File: src/rtl/hazard_pkg.sv
// Purpose: shared state encoding, constants and load-use compare for the hazard controller.
// Latency: n/a (types, constants and a pure function only).
// Backpressure: n/a.
package hazard_pkg;

    typedef enum logic [1:0] {
        HZ_RUN   = 2'd0,
        HZ_STALL = 2'd1
    } hz_state_t;

    localparam logic [4:0] REG_ZERO = 5'd0;

    // Width of the remaining-bubbles counter; holds LOAD_LAT-1, at most 6.
    localparam int REM_W = 3;

    // A load in EX writes a register that the ID instruction reads.
    // $0 is hard-wired, so it never carries a dependency.
    function automatic logic load_use_hazard(
        input logic       id_valid,
        input logic [4:0] id_rs,
        input logic [4:0] id_rt,
        input logic       id_uses_rt,
        input logic       ex_memread,
        input logic [4:0] ex_rt
    );
        return id_valid & ex_memread & (ex_rt != REG_ZERO) &
               ((ex_rt == id_rs) | (id_uses_rt & (ex_rt == id_rt)));
    endfunction

endpackage

File: src/rtl/hazard_ctrl_if.sv
// Purpose: bundles the ID/EX hazard inputs and the pipeline enable/flush controls.
// Latency: n/a (wires only).
// Backpressure: n/a; pc_write/ifid_write low is the stall indication to the pipeline.
interface hazard_ctrl_if #(
    parameter int CNT_W = 16
);
    logic             id_valid;
    logic [4:0]       id_rs;
    logic [4:0]       id_rt;
    logic             id_uses_rt;
    logic             ex_memread;
    logic [4:0]       ex_rt;
    logic             ex_branch_taken;
    logic             ex_jump;
    logic             pc_write;
    logic             ifid_write;
    logic             ifid_flush;
    logic             idex_flush;
    logic [1:0]       hz_state;
    logic [CNT_W-1:0] stall_cnt;
    logic [CNT_W-1:0] flush_cnt;

    // Pipeline side: supplies stage fields, consumes the controls.
    modport master (
        output id_valid, id_rs, id_rt, id_uses_rt,
        output ex_memread, ex_rt, ex_branch_taken, ex_jump,
        input  pc_write, ifid_write, ifid_flush, idex_flush,
        input  hz_state, stall_cnt, flush_cnt
    );

    // Hazard controller side.
    modport slave (
        input  id_valid, id_rs, id_rt, id_uses_rt,
        input  ex_memread, ex_rt, ex_branch_taken, ex_jump,
        output pc_write, ifid_write, ifid_flush, idex_flush,
        output hz_state, stall_cnt, flush_cnt
    );
endinterface

File: src/rtl/sat_counter.sv
// Purpose: event counter that sticks at all-ones instead of wrapping.
// Latency: count reflects an inc one cycle after it is sampled.
// Backpressure: none; inc is sampled every cycle.
module sat_counter #(
    parameter int W = 16
) (
    input  logic         clk,
    input  logic         rst,
    input  logic         inc,
    output logic [W-1:0] count
);

    // Count up on inc, hold once every bit is set.
    always_ff @(posedge clk or posedge rst) begin
        if (rst) begin
            count <= '0;
        end else if (inc && (count != {W{1'b1}})) begin
            count <= count + W'(1);
        end
    end

endmodule

File: src/rtl/hazard_ctrl.sv
// Purpose: load-use stall and branch/jump squash control for the 5-stage pipeline.
// Latency: controls are combinational; state and counters update on the next edge.
// Backpressure: holds PC and IF/ID for LOAD_LAT cycles per load-use hazard.
module hazard_ctrl
    import hazard_pkg::*;
#(
    parameter int LOAD_LAT = 1,
    parameter int CNT_W    = 16
) (
    input  logic         clk,
    input  logic         rst,
    hazard_ctrl_if.slave hz
);

    // Bubbles still owed after the first one, inserted while in RUN.
    localparam logic [REM_W-1:0] REM_INIT    = REM_W'(LOAD_LAT - 1);
    localparam bit               MULTI_CYCLE = (LOAD_LAT > 1);

    hz_state_t        state;
    logic [REM_W-1:0] remaining;
    logic             hazard;
    logic             redirect;
    logic             stall_inc;
    logic             flush_inc;

    assign hazard = load_use_hazard(hz.id_valid, hz.id_rs, hz.id_rt, hz.id_uses_rt,
                                    hz.ex_memread, hz.ex_rt);

    assign redirect = hz.ex_branch_taken | hz.ex_jump;

    assign hz.hz_state = state;

    // Pipeline controls: reset squashes everything, then a redirect beats any
    // stall because the ID instruction is on the wrong path. In STALL the load
    // has already left EX, so the stall comes from the state rather than hazard.
    always_comb begin
        hz.pc_write   = 1'b1;
        hz.ifid_write = 1'b1;
        hz.ifid_flush = 1'b0;
        hz.idex_flush = 1'b0;
        stall_inc     = 1'b0;
        flush_inc     = 1'b0;
        if (rst) begin
            hz.pc_write   = 1'b0;
            hz.ifid_write = 1'b0;
            hz.ifid_flush = 1'b1;
            hz.idex_flush = 1'b1;
        end else if (redirect) begin
            hz.ifid_flush = 1'b1;
            hz.idex_flush = 1'b1;
            flush_inc     = 1'b1;
        end else if ((state == HZ_STALL) || hazard) begin
            hz.pc_write   = 1'b0;
            hz.ifid_write = 1'b0;
            hz.idex_flush = 1'b1;
            stall_inc     = 1'b1;
        end
    end

    // Stall sequencer: RUN inserts the first bubble, STALL inserts the rest and
    // returns to RUN on the last one or on any redirect.
    always_ff @(posedge clk or posedge rst) begin
        if (rst) begin
            state     <= HZ_RUN;
            remaining <= '0;
        end else begin
            case (state)
                HZ_RUN: begin
                    if (!redirect && hazard && MULTI_CYCLE) begin
                        state     <= HZ_STALL;
                        remaining <= REM_INIT;
                    end
                end
                HZ_STALL: begin
                    if (redirect) begin
                        state     <= HZ_RUN;
                        remaining <= '0;
                    end else begin
                        remaining <= remaining - REM_W'(1);
                        if (remaining == REM_W'(1)) begin
                            state <= HZ_RUN;
                        end
                    end
                end
                default: begin
                    state     <= HZ_RUN;
                    remaining <= '0;
                end
            endcase
        end
    end

    sat_counter #(.W(CNT_W)) u_stall_cnt (
        .clk   (clk),
        .rst   (rst),
        .inc   (stall_inc),
        .count (hz.stall_cnt)
    );

    sat_counter #(.W(CNT_W)) u_flush_cnt (
        .clk   (clk),
        .rst   (rst),
        .inc   (flush_inc),
        .count (hz.flush_cnt)
    );

endmodule
File: src/flat_wrapper.sv
// flat-port wrapper written by rule: the top's interface ports become plain ports
module hazard_ctrl_flat import hazard_pkg::*;
#(
    parameter int LOAD_LAT = 1,
    parameter int CNT_W    = 16
)
  (clk, rst, hz_id_valid, hz_id_rs, hz_id_rt, hz_id_uses_rt, hz_ex_memread, hz_ex_rt, hz_ex_branch_taken, hz_ex_jump, hz_pc_write, hz_ifid_write, hz_ifid_flush, hz_idex_flush, hz_hz_state, hz_stall_cnt, hz_flush_cnt);
  hazard_ctrl_if #(.CNT_W(CNT_W)) hz_i ();
  input  logic clk;
  input  logic rst;
  input wire logic [$bits(hz_i.id_valid)-1:0] hz_id_valid;
  input wire logic [$bits(hz_i.id_rs)-1:0] hz_id_rs;
  input wire logic [$bits(hz_i.id_rt)-1:0] hz_id_rt;
  input wire logic [$bits(hz_i.id_uses_rt)-1:0] hz_id_uses_rt;
  input wire logic [$bits(hz_i.ex_memread)-1:0] hz_ex_memread;
  input wire logic [$bits(hz_i.ex_rt)-1:0] hz_ex_rt;
  input wire logic [$bits(hz_i.ex_branch_taken)-1:0] hz_ex_branch_taken;
  input wire logic [$bits(hz_i.ex_jump)-1:0] hz_ex_jump;
  output wire logic [$bits(hz_i.pc_write)-1:0] hz_pc_write;
  output wire logic [$bits(hz_i.ifid_write)-1:0] hz_ifid_write;
  output wire logic [$bits(hz_i.ifid_flush)-1:0] hz_ifid_flush;
  output wire logic [$bits(hz_i.idex_flush)-1:0] hz_idex_flush;
  output wire logic [$bits(hz_i.hz_state)-1:0] hz_hz_state;
  output wire logic [$bits(hz_i.stall_cnt)-1:0] hz_stall_cnt;
  output wire logic [$bits(hz_i.flush_cnt)-1:0] hz_flush_cnt;
  assign hz_i.id_valid = hz_id_valid;
  assign hz_i.id_rs = hz_id_rs;
  assign hz_i.id_rt = hz_id_rt;
  assign hz_i.id_uses_rt = hz_id_uses_rt;
  assign hz_i.ex_memread = hz_ex_memread;
  assign hz_i.ex_rt = hz_ex_rt;
  assign hz_i.ex_branch_taken = hz_ex_branch_taken;
  assign hz_i.ex_jump = hz_ex_jump;
  assign hz_pc_write = hz_i.pc_write;
  assign hz_ifid_write = hz_i.ifid_write;
  assign hz_ifid_flush = hz_i.ifid_flush;
  assign hz_idex_flush = hz_i.idex_flush;
  assign hz_hz_state = hz_i.hz_state;
  assign hz_stall_cnt = hz_i.stall_cnt;
  assign hz_flush_cnt = hz_i.flush_cnt;
  hazard_ctrl #(.LOAD_LAT(LOAD_LAT), .CNT_W(CNT_W)) u_core (.clk(clk), .rst(rst), .hz(hz_i));
endmodule
File: config.mk
export PLATFORM = ihp-sg13g2
export DESIGN_NAME = hazard_ctrl_flat
export DESIGN_NICKNAME = d
export VERILOG_FILES = /design/src/rtl/hazard_pkg.sv /design/src/rtl/hazard_ctrl_if.sv /design/src/rtl/sat_counter.sv /design/src/rtl/hazard_ctrl.sv /design/src/flat_wrapper.sv
export SDC_FILE = /design/constraint.sdc
export NUM_CORES = 1
export LEC_CHECK = 0
export ABC_AREA = 1
export BUFFER_PORTS_ARGS = -buffer_cell sg13g2_buf_4
export CORE_UTILIZATION = 35
export DETAILED_ROUTE_END_ITERATION = 10
export GPL_TIMING_DRIVEN = 0
export PLACE_DENSITY = 0.72
export SYNTH_ARGS = -nofsm -noshare
export SYNTH_HDL_FRONTEND = slang
export SYNTH_SLANG_ARGS = --single-unit
File: constraint.sdc
create_clock -name clk -period 1.5 [get_ports clk]
set_input_delay 0 -clock clk [delete_from_list [all_inputs] [get_ports clk]]
set_output_delay 0 -clock clk [all_outputs]
set_load 0.01 [all_outputs]
==> results.txt, run 1 <==
----------------------------------------------------
[Floorplan]
  Area of the core ... 9210 µm²
  Die Height ... 133 µm
  Die area ... 17,700 µm²
  Row count ... 25
  Die Wd ... 133 µm
  Tapcell count ... 0
  IO Pins ... 60
  Initial cell density of the core ... 36.6%

[Global route]
  Global-route congestion overflow total ... 0
  First-pass GRT wire length ... 13,100 µm
  Via count of the first global-routing pass ... 2,037
  Overall fraction of global-route tracks in use ... 6.79%
  Initial antenna violation count ... 0
  Largest net degree at the start of global routing ... 9

[Routing]
  Post-route antenna net violation count ... 0
  DR top layer ... Metal4
  Detailed router's first-iteration violation count ... 96
  Routed WL per cell ... 22.1 µm
  Wire length the detailed router placed on Metal2 ... 4740 µm
  Overall via count from detail_route ... 1,990
  Via count normalized by instance count ... 5.16
  Wire length after detailed routing ... 8520 µm
  DRC viols ... 0
  Metal3 wire length ... 3580 µm
  First-pass iteration count of the detailed router ... 4
  Routed Metal4 length ... 197 µm

[STA]
  Setup repair after global routing missed its margin ... yes
  Peak clock frequency supported by timing ... 619 MHz
  Max transition margin ... 89.3%
  Pins Over Slew Limit ... 0
  Portion of the clock cycle consumed by the worst path in the final layout ... 108%
  Minimum clock period ... 1.61 ns
  Final setup violating endpoints ... 17
  Final Hold Viols ... 0
  Clk_skew ... 0.00549 ns
  Max-fanout violation count ... 0
  Worst-margin pin slew ... 0.267 ns
  Worst setup slack after layout ... -0.115 ns

[Placed design]
  Cell area after placement ... 4280 µm²
  Input/output buffers ... 57
  Worst setup slack after placement ... -0.487 ns
  Weighted congestion reported at the end of routability-driven placement ... 0.584
  Instance count after placement with tap cells included ... 305
  Detailed-placement wirelength estimate ... 5550 µm

[Synthesis]
  Main area contributors after synthesis ... sg13g2_dfrbpq_1 (47%), sg13g2_nand2_1 (9.1%), sg13g2_xnor2_1 (6.9%)
  Yosys top cell by area ... sg13g2_dfrbpq_1
  Cell types with the highest counts after synthesis ... sg13g2_nand2_1 (42), sg13g2_inv_1 (39), sg13g2_dfrbpq_1 (32), sg13g2_nand3_1 (19), sg13g2_xnor2_1 (16)
  Gate Count Post-Synth ... 237
  Top FF cell, synth ... sg13g2_dfrbpq_1
  Flops & latches, synth ... 32
  Proportion of synthesized chip area in sequential cells ... 46.6%
  Area share of the largest cell type after synthesis ... 46.6%
  Syn. warnings ... 1
  Mean instance size in the synthesized netlist ... 14.2 µm²
  Total standard cell area after synthesis ... 3370 µm²
  Synth cell types ... 22
  Most frequent cell after synthesis ... sg13g2_nand2_1

[Clock tree]
  Inserted Clock Buffers ... 9
  Maximum count of clock buffers along a single path ... 2
  Insertion delay of the later-clocked pin in the worst-skew pair ... 0.22 ns
  Sink Count ... 32
  Clk slew on worst S/H paths ... 0.04 ns
  CTS tree ... built
  Clock Tree Root ... sg13g2_buf_4
  Number of H-tree levels ... 3

[Power]
  Power density over cell area ... 424 nW/µm²
  Worst vdd rail ir drop ... 0.00746 V
  Static Leakage ... 0.280 µW

[Worst setup path]
  Max FO, Critical Path ... 3
  Path type of the worst setup path ... flip-flop to flip-flop
  Worst EP arrival ... 1.72 ns
  Critical Path Source Type ... flip-flop
  Data required, critical path ... 1.61 ns
  Critical path endpoint category ... flip-flop

[Finish]
  Number of inserted diodes ... 0
  Share of layout cells above drive strength 1 ... 32.1%
  Final standard cell count with taps included and fillers excluded ... 386
  Final layout net count ... 403
  Growth of design area from synthesis to finish ... 56.1%
  Count of fill cells added during filler insertion ... 522
  Final core occ ... 57.1%
  Non-Filler Cell Area, Final ... 5250 µm²

[Min path]
  Kind of path behind the tightest hold check ... input port to flip-flop

[Run status]
  Status ... complete, but fails checks
  Failing checks ... negative setup slack

[Job]
  Max-Cap Viols ... 0

----------------------------------------------------
[cell usage in the layout, fill, tap and decap left out]
| master | count |
|---|---|
| sg13g2_nor4_1 | 1 |
| sg13g2_nand2b_1 | 1 |
| sg13g2_nand2_1 | 34 |
| sg13g2_inv_1 | 36 |
| sg13g2_xnor2_1 | 16 |
| sg13g2_and2_1 | 1 |
| sg13g2_buf_1 | 69 |
| sg13g2_and3_1 | 1 |
| sg13g2_nor2b_1 | 5 |
| sg13g2_tielo | 2 |
| sg13g2_xor2_1 | 4 |
| sg13g2_nor2b_2 | 2 |
| sg13g2_dfrbpq_2 | 8 |
| sg13g2_dfrbpq_1 | 24 |
| sg13g2_nand2_2 | 12 |
| sg13g2_buf_4 | 67 |
| sg13g2_nand3_1 | 19 |
| sg13g2_a21oi_1 | 5 |
| sg13g2_buf_2 | 11 |
| sg13g2_a21o_1 | 1 |
| sg13g2_nand4_1 | 13 |
| sg13g2_nor3_1 | 6 |
| sg13g2_o21ai_1 | 12 |
| sg13g2_buf_8 | 7 |
| sg13g2_inv_2 | 3 |
| sg13g2_nor2_2 | 3 |
| sg13g2_nor3_2 | 8 |
| sg13g2_nor2_1 | 12 |
| sg13g2_buf_16 | 3 |
[metrics by stage]
stage	hold slack [ns]	TNS, ns	power (µW)
2_1_floorplan	0.0839	-0.00978	1460
3_3_place_gp	0.242	-4.55	1620
3_5_place_dp	0.252	-7.38	1640
4_1_cts	0.145	-0.126	2190
5_1_grt	0.171	-4.35	2310
6_report	0.150	-1.02	2230
[flip-flops by register name, summed over array words and instances, names as in the netlist]
name                      count
u_core.u_flush_cnt.count     16
u_core.u_stall_cnt.count     16
[path summary, 6_finish.rpt]
path                                        startpoint                            to  slack (ns)  depth (start not counted)
min in group asynchronous                          rst   u_core.u_flush_cnt.count[8]        0.18                          3
max                        u_core.u_flush_cnt.count[0]  u_core.u_flush_cnt.count[14]       -0.11                         12
min                                                rst  u_core.u_flush_cnt.count[15]        0.15                          4
max reg2reg                u_core.u_flush_cnt.count[0]  u_core.u_flush_cnt.count[14]       -0.11                         12
min reg2reg                u_core.u_stall_cnt.count[2]   u_core.u_stall_cnt.count[2]        0.30                          2
max in group asynchronous                          rst  u_core.u_flush_cnt.count[13]        0.74                          5
[per-layer routing]
| layer | up-vias | GRT usage [%] |
|---|---|---|
| Metal2 | 875 | 18.2 |
| Metal5 | - | 0 |
| Metal1 | 1072 | - |
| Metal4 | 0 | 0 |
| Metal3 | 43 | 10.0 |
[cell type report]
| class | instances | area, µm² | share of cell area [%] |
|---|---|---|---|
| timing repair buffer | 132 | 1580 | 30.0 |
| clock buffer | 16 | 181 | 3.45 |
| tie | 2 | 14.5 | 0.276 |
| inverter | 39 | 218 | 4.14 |
| sequential | 32 | 1580 | 30.1 |
| multi-input combinational | 156 | 1570 | 29.8 |
| buffer | 9 | 116 | 2.21 |
[report_power, final]
group          internal, µW  switching [µW]
clock network           272             224
registers              1250            47.0
logic                   234             193
[worst max-delay path, stage by stage, from the launching register on]
cell and delay, ns:
sg13g2_dfrbpq_2 0.20, sg13g2_nand2_2 0.06, sg13g2_nor3_2 0.10, sg13g2_nand4_1 0.16, sg13g2_buf_2 0.12, sg13g2_nor3_2 0.09
sg13g2_nand3_1 0.12, sg13g2_buf_1 0.10, sg13g2_nor3_2 0.11, sg13g2_buf_2 0.12, sg13g2_nand3_1 0.13, sg13g2_nor3_1 0.14
sg13g2_nor2b_1 0.05
[kinds of logic (layout without fill, tap and decap cells)]
| logic type | after synthesis | after routing | synth area share [%] |
|---|---|---|---|
| and+or+nand+nor | 118 | 118 | 30.9 |
| xor gates and xnor gates | 20 | 20 | 8.63 |
| DFF | 32 | 32 | 46.6 |
| buffers and inverters | 48 | 196 | 8.73 |
| AOI/OAI and AO/OA | 18 | 18 | 4.96 |
| other | 1 | 2 | 0.216 |
[repair_timing]
| item | 4_1_cts | 5_1_grt |
|---|---|---|
| setup buffers | 86 | 11 |
| gates resized for setup | 28 | 33 |
| setup endpoints to repair | 32 | 32 |
| hold buffers | 0 | 0 |
| cloned | 0 | 0 |
| pin swaps | 22 | 25 |
Note: power is estimated with default switching activity, not from simulation.
==> inputs of run 2 (changes only) <==
--- a/config.mk
+++ b/config.mk
@@ -5,7 +5,6 @@
 export SDC_FILE = /design/constraint.sdc
 export NUM_CORES = 1
 export LEC_CHECK = 0
-export ABC_AREA = 1
 export BUFFER_PORTS_ARGS = -buffer_cell sg13g2_buf_4
 export CORE_UTILIZATION = 35
 export DETAILED_ROUTE_END_ITERATION = 10
==> run 2 against run 1 <==
Against the previous run: the flow now finishes without violations; worst setup slack better by 0.24 ns; clock-buffer cell count down 7; register-to-register slack better by 0.24 ns; clock power down 15%; wire length down 25%; synthesized cell count down 22%.
==> results.txt, run 2 <==
----------------------------------------------------
[Worst setup path]
  Data required, critical path ... 1.59 ns (was 1.61 ns)
  Most common cell type on the critical path ... sg13g2_nor4_1 (was sg13g2_nor3_2)
  Critical Path Source Type ... flip-flop (unchanged)
  Delay of the slowest cell on the worst path ... 0.23 ns (was 0.20 ns)
  Critical path endpoint category ... flip-flop (unchanged)
  Crit-path cells ... nand4_1 > nor4_1 > a21o_2 > buf_8 > buf_1 > nor4_1 > xor2_1 (was nand2_2 > nor3_2 > nand4_1 > buf_2 > nor3_2 > nand3_1 > buf_1 > nor3_2 > buf_2 > nand3_1 > nor3_1 > nor2b_1)
  Path type of the worst setup path ... flip-flop to flip-flop (unchanged)
  Max FO, Critical Path ... 8 (was 3)
  Worst EP arrival ... 1.47 ns (was 1.72 ns)
  Highest-delay cell along the critical path ... sg13g2_dfrbpq_1 (was sg13g2_dfrbpq_2)

[STA]
  Final Hold Viols ... 0 (unchanged)
  Peak clock frequency supported by timing ... 727 MHz (was 619 MHz)
  Pins Over Slew Limit ... 0 (unchanged)
  Worst-margin pin slew ... 0.290 ns (was 0.267 ns)
  Clk_skew ... 0.00451 ns (was 0.00549 ns)
  TNS Setup ... 0 ns (was -1.02 ns)
  Minimum clock period ... 1.38 ns (was 1.61 ns)
  Final setup violating endpoints ... 0 (was 17)
  Max-fanout violation count ... 0 (unchanged)
  Portion of the clock cycle consumed by the worst path in the final layout ... 91.7% (was 108%)
  Max transition margin ... 88.4% (was 89.3%)

[Synthesis]
  Mux share of post-synthesis cell area ... 3.37% (was 0%)
  Simple-Gate Fraction of Synth Area ... 25.9% (was 30.9%)
  Synth cell types ... 32 (was 22)
  Proportion of synthesized chip area in sequential cells ... 48.5% (was 46.6%)
  Top FF cell, synth ... sg13g2_dfrbpq_1 (unchanged)
  Fraction of the mapped netlist area in compound gates ... 5.05% (was 4.96%)
  Total standard cell area after synthesis ... 3240 µm² (was 3370 µm²)
  Mean instance size in the synthesized netlist ... 17.6 µm² (was 14.2 µm²)
  Syn. warnings ... 1 (unchanged)
  Area share of the largest cell type after synthesis ... 48.5% (was 46.6%)
  Gate Count Post-Synth ... 184 (was 237)
  Yosys top cell by area ... sg13g2_dfrbpq_1 (unchanged)
  Flops & latches, synth ... 32 (unchanged)
  Main area contributors after synthesis ... sg13g2_dfrbpq_1 (48%), sg13g2_xor2_1 (9.0%), sg13g2_xnor2_1 (3.6%) (was sg13g2_dfrbpq_1 (47%), sg13g2_nand2_1 (9.1%), sg13g2_xnor2_1 (6.9%))
  Most frequent cell after synthesis ... sg13g2_dfrbpq_1 (was sg13g2_nand2_1)
  Dominant combinational cell family by area after synthesis ... simple AND/OR/NAND/NOR gates (unchanged)
  Parity-gate share of the synthesized area counting xor and xnor cells ... 12.6% (was 8.63%)
  Cell types with the highest counts after synthesis ... sg13g2_dfrbpq_1 (32), sg13g2_xor2_1 (20), sg13g2_nand2_1 (15), sg13g2_nor2_1 (12), sg13g2_inv_1 (11) (was sg13g2_nand2_1 (42), sg13g2_inv_1 (39), sg13g2_dfrbpq_1 (32), sg13g2_nand3_1 (19), sg13g2_xnor2_1 (16))

[Power]
  Clk network pwr share ... 19.6% (was 22.3%)
  Sw Share ... 20.7% (was 20.9%)
  Worst vdd rail ir drop ... 0.00707 V (was 0.00746 V)
  Sequential fraction of design power ... 63.4% (was 58.5%)
  Fraction of power consumed by combinational cells ... 17.0% (was 19.2%)
  Static Leakage ... 0.325 µW (was 0.280 µW)
  Net switching power ... 445 µW (was 464 µW)
  Power density over cell area ... 504 nW/µm² (was 424 nW/µm²)
  Cell-internal power ... 1700 µW (was 1760 µW)

[Finish]
  Share of layout cells above drive strength 1 ... 30.4% (was 32.1%)
  Number of inserted diodes ... 0 (unchanged)
  Final standard cell count with taps included and fillers excluded ... 260 (was 386)
  Commonest cells after routing, fill and taps aside ... sg13g2_buf_4 (67), sg13g2_dfrbpq_1 (32), sg13g2_xor2_1 (20), sg13g2_nand2_1 (15) (was sg13g2_buf_1 (69), sg13g2_buf_4 (67), sg13g2_inv_1 (36), sg13g2_nand2_1 (34), sg13g2_dfrbpq_1 (24))
  Most common library cell in the layout ignoring fill and taps ... sg13g2_buf_4 (was sg13g2_buf_1)
  Final core occ ... 47.3% (was 57.1%)
  Final layout net count ... 284 (was 403)
  Non-Filler Cell Area, Final ... 4270 µm² (was 5250 µm²)
  Regs by FF count ... u_core.u_flush_cnt.count x16, u_core.u_stall_cnt.count x16 (unchanged)
  Growth of design area from synthesis to finish ... 31.9% (was 56.1%)

[Run status]
  Status ... completed (was complete, but fails checks)

[Placed design]
  Weighted congestion reported at the end of routability-driven placement ... 0.491 (was 0.584)
  Input/output buffers ... 57 (unchanged)
  Cell area after placement ... 4130 µm² (was 4280 µm²)
  Instance count after placement with tap cells included ... 250 (was 305)
  Detailed-placement wirelength estimate ... 5190 µm (was 5550 µm)

[Global route]
  Largest net degree at the start of global routing ... 9 (unchanged)
  First-pass GRT wire length ... 10,000 µm (was 13,100 µm)
  Via count of the first global-routing pass ... 1,585 (was 2,037)
  Overall fraction of global-route tracks in use ... 5.27% (was 6.79%)
  Global-route congestion overflow total ... 0 (unchanged)
  Initial antenna violation count ... 0 (unchanged)

[Clock tree]
  Post-CTS setup repair buffer count ... 0 (was 86)
  Number of instances resized during post-cts repair ... 0 (was 28)
  Inserted Clock Buffers ... 9 (unchanged)
  Clk slew on worst S/H paths ... 0.04 ns (about the same)
  CTS tree ... built (unchanged)
  Number of H-tree levels ... 3 (unchanged)
  Clock Tree Root ... sg13g2_buf_4 (unchanged)
  Insertion delay of the later-clocked pin in the worst-skew pair ... 0.22 ns (about the same)
  Sink Count ... 32 (unchanged)
  Maximum count of clock buffers along a single path ... 2 (unchanged)
  Hold-fix buffers at CTS ... 0 (unchanged)

[Routing]
  Routed Metal4 length ... 24 µm (was 197 µm)
  Wire length the detailed router placed on Metal2 ... 3770 µm (was 4740 µm)
  Wire length after detailed routing ... 6420 µm (was 8520 µm)
  Routed WL per cell ... 24.7 µm (was 22.1 µm)
  DRC viols ... 0 (unchanged)
  Post-route antenna net violation count ... 0 (unchanged)
  Overall via count from detail_route ... 1,461 (was 1,990)
  Via count normalized by instance count ... 5.62 (was 5.16)
  First-pass iteration count of the detailed router ... 4 (unchanged)
  Metal3 wire length ... 2630 µm (was 3580 µm)
  Detailed router's first-iteration violation count ... 69 (was 96)

[Job]
  Max-Cap Viols ... 0 (unchanged)

[Min path]
  Kind of path behind the tightest hold check ... input port to flip-flop (unchanged)

[Floorplan]
  Row count ... 25 (unchanged)
  IO Pins ... 60 (unchanged)
  Die area ... 17,200 µm² (was 17,700 µm²)
  Initial cell density of the core ... 35.8% (was 36.6%)
  Tapcell count ... 0 (unchanged)
  Area of the core ... 9030 µm² (was 9210 µm²)
  Die Wd ... 131 µm (was 133 µm)
  Die Height ... 131 µm (was 133 µm)

----------------------------------------------------
run 2: cell types whose count changed after synthesis, sizes merged, moves of 8 or more:
cell   change
nand4      -9
o21ai      -9
inv       -28
nor4      +13
nand3     -13
nand2     -30
xnor2      -8
xor2      +16
run 2: critical path: cells and delay by family (launching register included):
| kind | cells | cell delay (ns) |
|---|---|---|
| xor+xnor | 1 | 0.10 |
| simple gates | 3 | 0.50 |
| buf+inv | 2 | 0.24 |
| compound gates | 1 | 0.17 |
| flops | 1 | 0.23 |
run 2: cell families (layout without fill, tap and decap cells):
family                    count (synthesis)  count (layout)
AOI/OAI and AO/OA                        16              16
and+or+nand+nor                          84              84
xor gates and xnor gates                 28              28
muxes                                     6               6
DFF                                      32              32
buffers and inverters                    17              92
other                                     1               2
run 2: stage by stage:
| stage | total power (µW) | setup WS [ns] | hold slack, ns |
|---|---|---|---|
| after floorplan | 1520 | 0.386 | 0.0399 |
| after global placement | 1730 | 0.273 | 0.217 |
| after CTS | 2170 | 0.0968 | 0.0446 |
| after global routing | 2250 | -0.00618 | 0.0714 |
| after detailed placement | 1750 | 0.106 | 0.218 |
| final | 2150 | 0.125 | 0.0542 |
run 2: metal layers:
layer	track usage [%]	share of wire (%)	vias up
Metal1	-	-	812
Metal4	0	0.37	0
Metal3	7.85	41	6
Metal5	0	0	-
Metal2	14.0	59	643
run 2: path summary, 6_finish.rpt:
kind | from | to | slack (ns) | cells past startpoint
hold / removal | rst | u_core.u_flush_cnt.count[5] | 0.05 | 4
min in group asynchronous | rst | u_core.u_stall_cnt.count[2] | 0.25 | 3
setup reg to reg | u_core.u_stall_cnt.count[8] | u_core.u_stall_cnt.count[8] | 0.12 | 7
setup / recovery | u_core.u_stall_cnt.count[8] | u_core.u_stall_cnt.count[8] | 0.12 | 7
hold reg to reg | u_core.u_stall_cnt.count[10] | u_core.u_stall_cnt.count[10] | 0.29 | 1
max in group asynchronous | rst | u_core.u_flush_cnt.count[11] | 0.89 | 4
run 2: final cells by class:
cell class / count / area [µm²]
buffer: 6 / 83.5
clock buffer: 9 / 131
fill: 532 / 4760
inverter: 11 / 59.9
multi-input combinational: 134 / 1520
sequential: 32 / 1570
tie: 2 / 14.5
timing repair buffer: 66 / 893
run 2: power by group through the flow:
stage	clock (µW)	combinational, µW	sequential (µW)
after floorplan	0	141	1380
after global placement	0	361	1370
after detailed placement	0	372	1370
after CTS	436	374	1360
after global routing	466	406	1380
final	422	366	1360
==> inputs of run 3 (changes only) <==
==> constraint.sdc (replaced) <==
create_clock -name clk -period 1.5 [get_ports clk]
set_input_delay 0.15 -clock clk [delete_from_list [all_inputs] [get_ports clk]]
set_output_delay 0.15 -clock clk [all_outputs]
set_load 0.01 [all_outputs]
==> run 3 against run 2 <==
Against the previous run: design area barely moved; utilization barely moved; wire length is 0.14% lower; global-route usage did not move; combinational power about the same; via count unchanged; cell count unchanged; critical path depth grew 4.
==> results.txt, run 3 (synthesized netlist as in run 2, its figures left out) <==
----------------------------------------------------
[Run status]
  Status ... completed (unchanged)

[Power]
  Static Leakage ... 0.325 µW (about the same)
  Worst vdd rail ir drop ... 0.00707 V (about the same)
  Power density over cell area ... 504 nW/µm² (about the same)

[Floorplan]
  Area of the core ... 9030 µm² (unchanged)
  Tapcell count ... 0 (unchanged)
  Row count ... 25 (unchanged)
  Die area ... 17,200 µm² (unchanged)
  Initial cell density of the core ... 35.8% (unchanged)
  Die Height ... 131 µm (unchanged)
  IO Pins ... 60 (unchanged)
  Die Wd ... 131 µm (unchanged)

[Clock tree]
  Clk slew on worst S/H paths ... 0.04 ns (about the same)
  Sink Count ... 32 (unchanged)
  CTS tree ... built (unchanged)
  Hold-fix buffers at CTS ... 0 (unchanged)
  Clock Tree Root ... sg13g2_buf_4 (unchanged)
  Maximum count of clock buffers along a single path ... 2 (unchanged)
  Inserted Clock Buffers ... 9 (unchanged)
  Insertion delay of the later-clocked pin in the worst-skew pair ... 0.22 ns (about the same)
  Number of H-tree levels ... 3 (unchanged)

[Placed design]
  Input/output buffers ... 57 (unchanged)
  Detailed-placement wirelength estimate ... 5190 µm (unchanged)
  Weighted congestion reported at the end of routability-driven placement ... 0.491 (unchanged)
  Worst setup slack after placement ... 0.0376 ns (was 0.106 ns)

[Finish]
  Share of layout cells above drive strength 1 ... 30.8% (was 30.4%)
  Number of inserted diodes ... 0 (unchanged)
  Final layout net count ... 284 (unchanged)
  Most common library cell in the layout ignoring fill and taps ... sg13g2_buf_4 (unchanged)
  Commonest cells after routing, fill and taps aside ... sg13g2_buf_4 (67), sg13g2_dfrbpq_1 (32), sg13g2_xor2_1 (20), sg13g2_nand2_1 (15), sg13g2_nor2_1 (12) (was sg13g2_buf_4 (67), sg13g2_dfrbpq_1 (32), sg13g2_xor2_1 (20), sg13g2_nand2_1 (15))
  Growth of design area from synthesis to finish ... 31.9% (about the same)
  Regs by FF count ... u_core.u_flush_cnt.count x16, u_core.u_stall_cnt.count x16 (unchanged)

[Routing]
  First-pass iteration count of the detailed router ... 4 (unchanged)
  Post-route antenna net violation count ... 0 (unchanged)
  Detailed router's first-iteration violation count ... 72 (was 69)
  Routed WL per cell ... 24.7 µm (about the same)
  Wire length after detailed routing ... 6410 µm (was 6420 µm)
  Via count normalized by instance count ... 5.62 (unchanged)
  Overall via count from detail_route ... 1,461 (unchanged)
  DRC viols ... 0 (unchanged)

[Worst setup path]
  Critical path endpoint category ... output pin (was flip-flop)
  Max FO, Critical Path ... 8 (unchanged)
  Data required, critical path ... 1.35 ns (was 1.59 ns)
  Path type of the worst setup path ... input port to output pin (was flip-flop to flip-flop)
  Worst EP arrival ... 1.25 ns (was 1.47 ns)
  Critical Path Source Type ... input port (was flip-flop)

[STA]
  Clk_skew ... 0.00490 ns (was 0.00451 ns)
  Max transition margin ... 88.4% (about the same)
  Peak clock frequency supported by timing ... 713 MHz (was 727 MHz)
  Pins Over Slew Limit ... 0 (unchanged)
  TNS Setup ... 0 ns (unchanged)
  Portion of the clock cycle consumed by the worst path in the final layout ... 93.5% (was 91.7%)
  Worst setup slack after layout ... 0.0982 ns (was 0.125 ns)
  Worst-margin pin slew ... 0.290 ns (about the same)
  Max-fanout violation count ... 0 (unchanged)
  Final setup violating endpoints ... 0 (unchanged)
  Minimum clock period ... 1.40 ns (was 1.38 ns)
  Final Hold Viols ... 0 (unchanged)

[Global route]
  Largest net degree at the start of global routing ... 9 (unchanged)
  Initial antenna violation count ... 0 (unchanged)
  Overall fraction of global-route tracks in use ... 5.27% (unchanged)
  Via count of the first global-routing pass ... 1,585 (unchanged)
  First-pass GRT wire length ... 10,000 µm (unchanged)
  Global-route congestion overflow total ... 0 (unchanged)

[Min path]
  Kind of path behind the tightest hold check ... input port to flip-flop (unchanged)

[Job]
  Max-Cap Viols ... 0 (unchanged)

----------------------------------------------------
[run 3: metal layers]
metal / wire length [µm] / up-vias / GRT usage, %
Metal3: 2620 / 4 / 7.85
Metal1: - / 814 / -
Metal2: 3750 / 643 / 14.0
Metal4: 43 / 0 / 0
Metal5: 0 / - / 0
[run 3: power by group]
group,switching [µW],total (µW),internal [µW]
clock,204,423,219
combinational,163,367,203
sequential,79.8,1360,1280
total,447,2150,1700
[run 3: worst max-delay path: stages]
cell	delay [ns]
sg13g2_buf_4	0.06
sg13g2_xor2_1	0.10
sg13g2_nor4_1	0.15
sg13g2_a22oi_1	0.09
sg13g2_buf_4	0.12
sg13g2_buf_8	0.08
sg13g2_buf_2	0.12
sg13g2_nor2_1	0.09
sg13g2_a21oi_1	0.12
sg13g2_buf_1	0.09
sg13g2_buf_4	0.07
[run 3: path summary, 6_finish.rpt]
check | start | end | slack (ns) | cells past startpoint
max | hz_ex_rt[1] | hz_pc_write | 0.1 | 11
min | rst | u_core.u_flush_cnt.count[5] | 0.20 | 4
max reg2reg | u_core.u_stall_cnt.count[0] | u_core.u_stall_cnt.count[8] | 0.13 | 7
min reg2reg | u_core.u_stall_cnt.count[10] | u_core.u_stall_cnt.count[10] | 0.29 | 1
max in group asynchronous | rst | u_core.u_flush_cnt.count[11] | 0.74 | 4
min in group asynchronous | rst | u_core.u_flush_cnt.count[4] | 0.41 | 3
[run 3: through the flow]
step                std cells  total power (µW)  instance area (µm²)  util, %  hold slack (ns)
global placement          242              1730                 4070     45.1            0.281
CTS                       259              2170                 4260     47.2            0.195
detailed placement        250              1750                 4130     45.7            0.285
finish                    260              2150                 4270     47.3            0.205
floorplan                 185              1520                 3240        -            0.291
global route              260              2250                 4270     47.3            0.221
[run 3: layout make-up]
class | instances | area, µm²
fillers | 531 | 4760
flip-flops and latches | 32 | 1570
multi-input cells | 134 | 1520
repair buffers | 66 | 894
clock buffers | 9 | 131
plain buffers | 6 | 83.5
inverters | 11 | 59.9
tie cells | 2 | 14.5
[run 3: repair_timing]
action,in CTS,in global routing
setup buffers,0,1
gates resized for setup,0,1
endpoints found under the setup margin,0,6
endpoints found under the hold margin,0,0
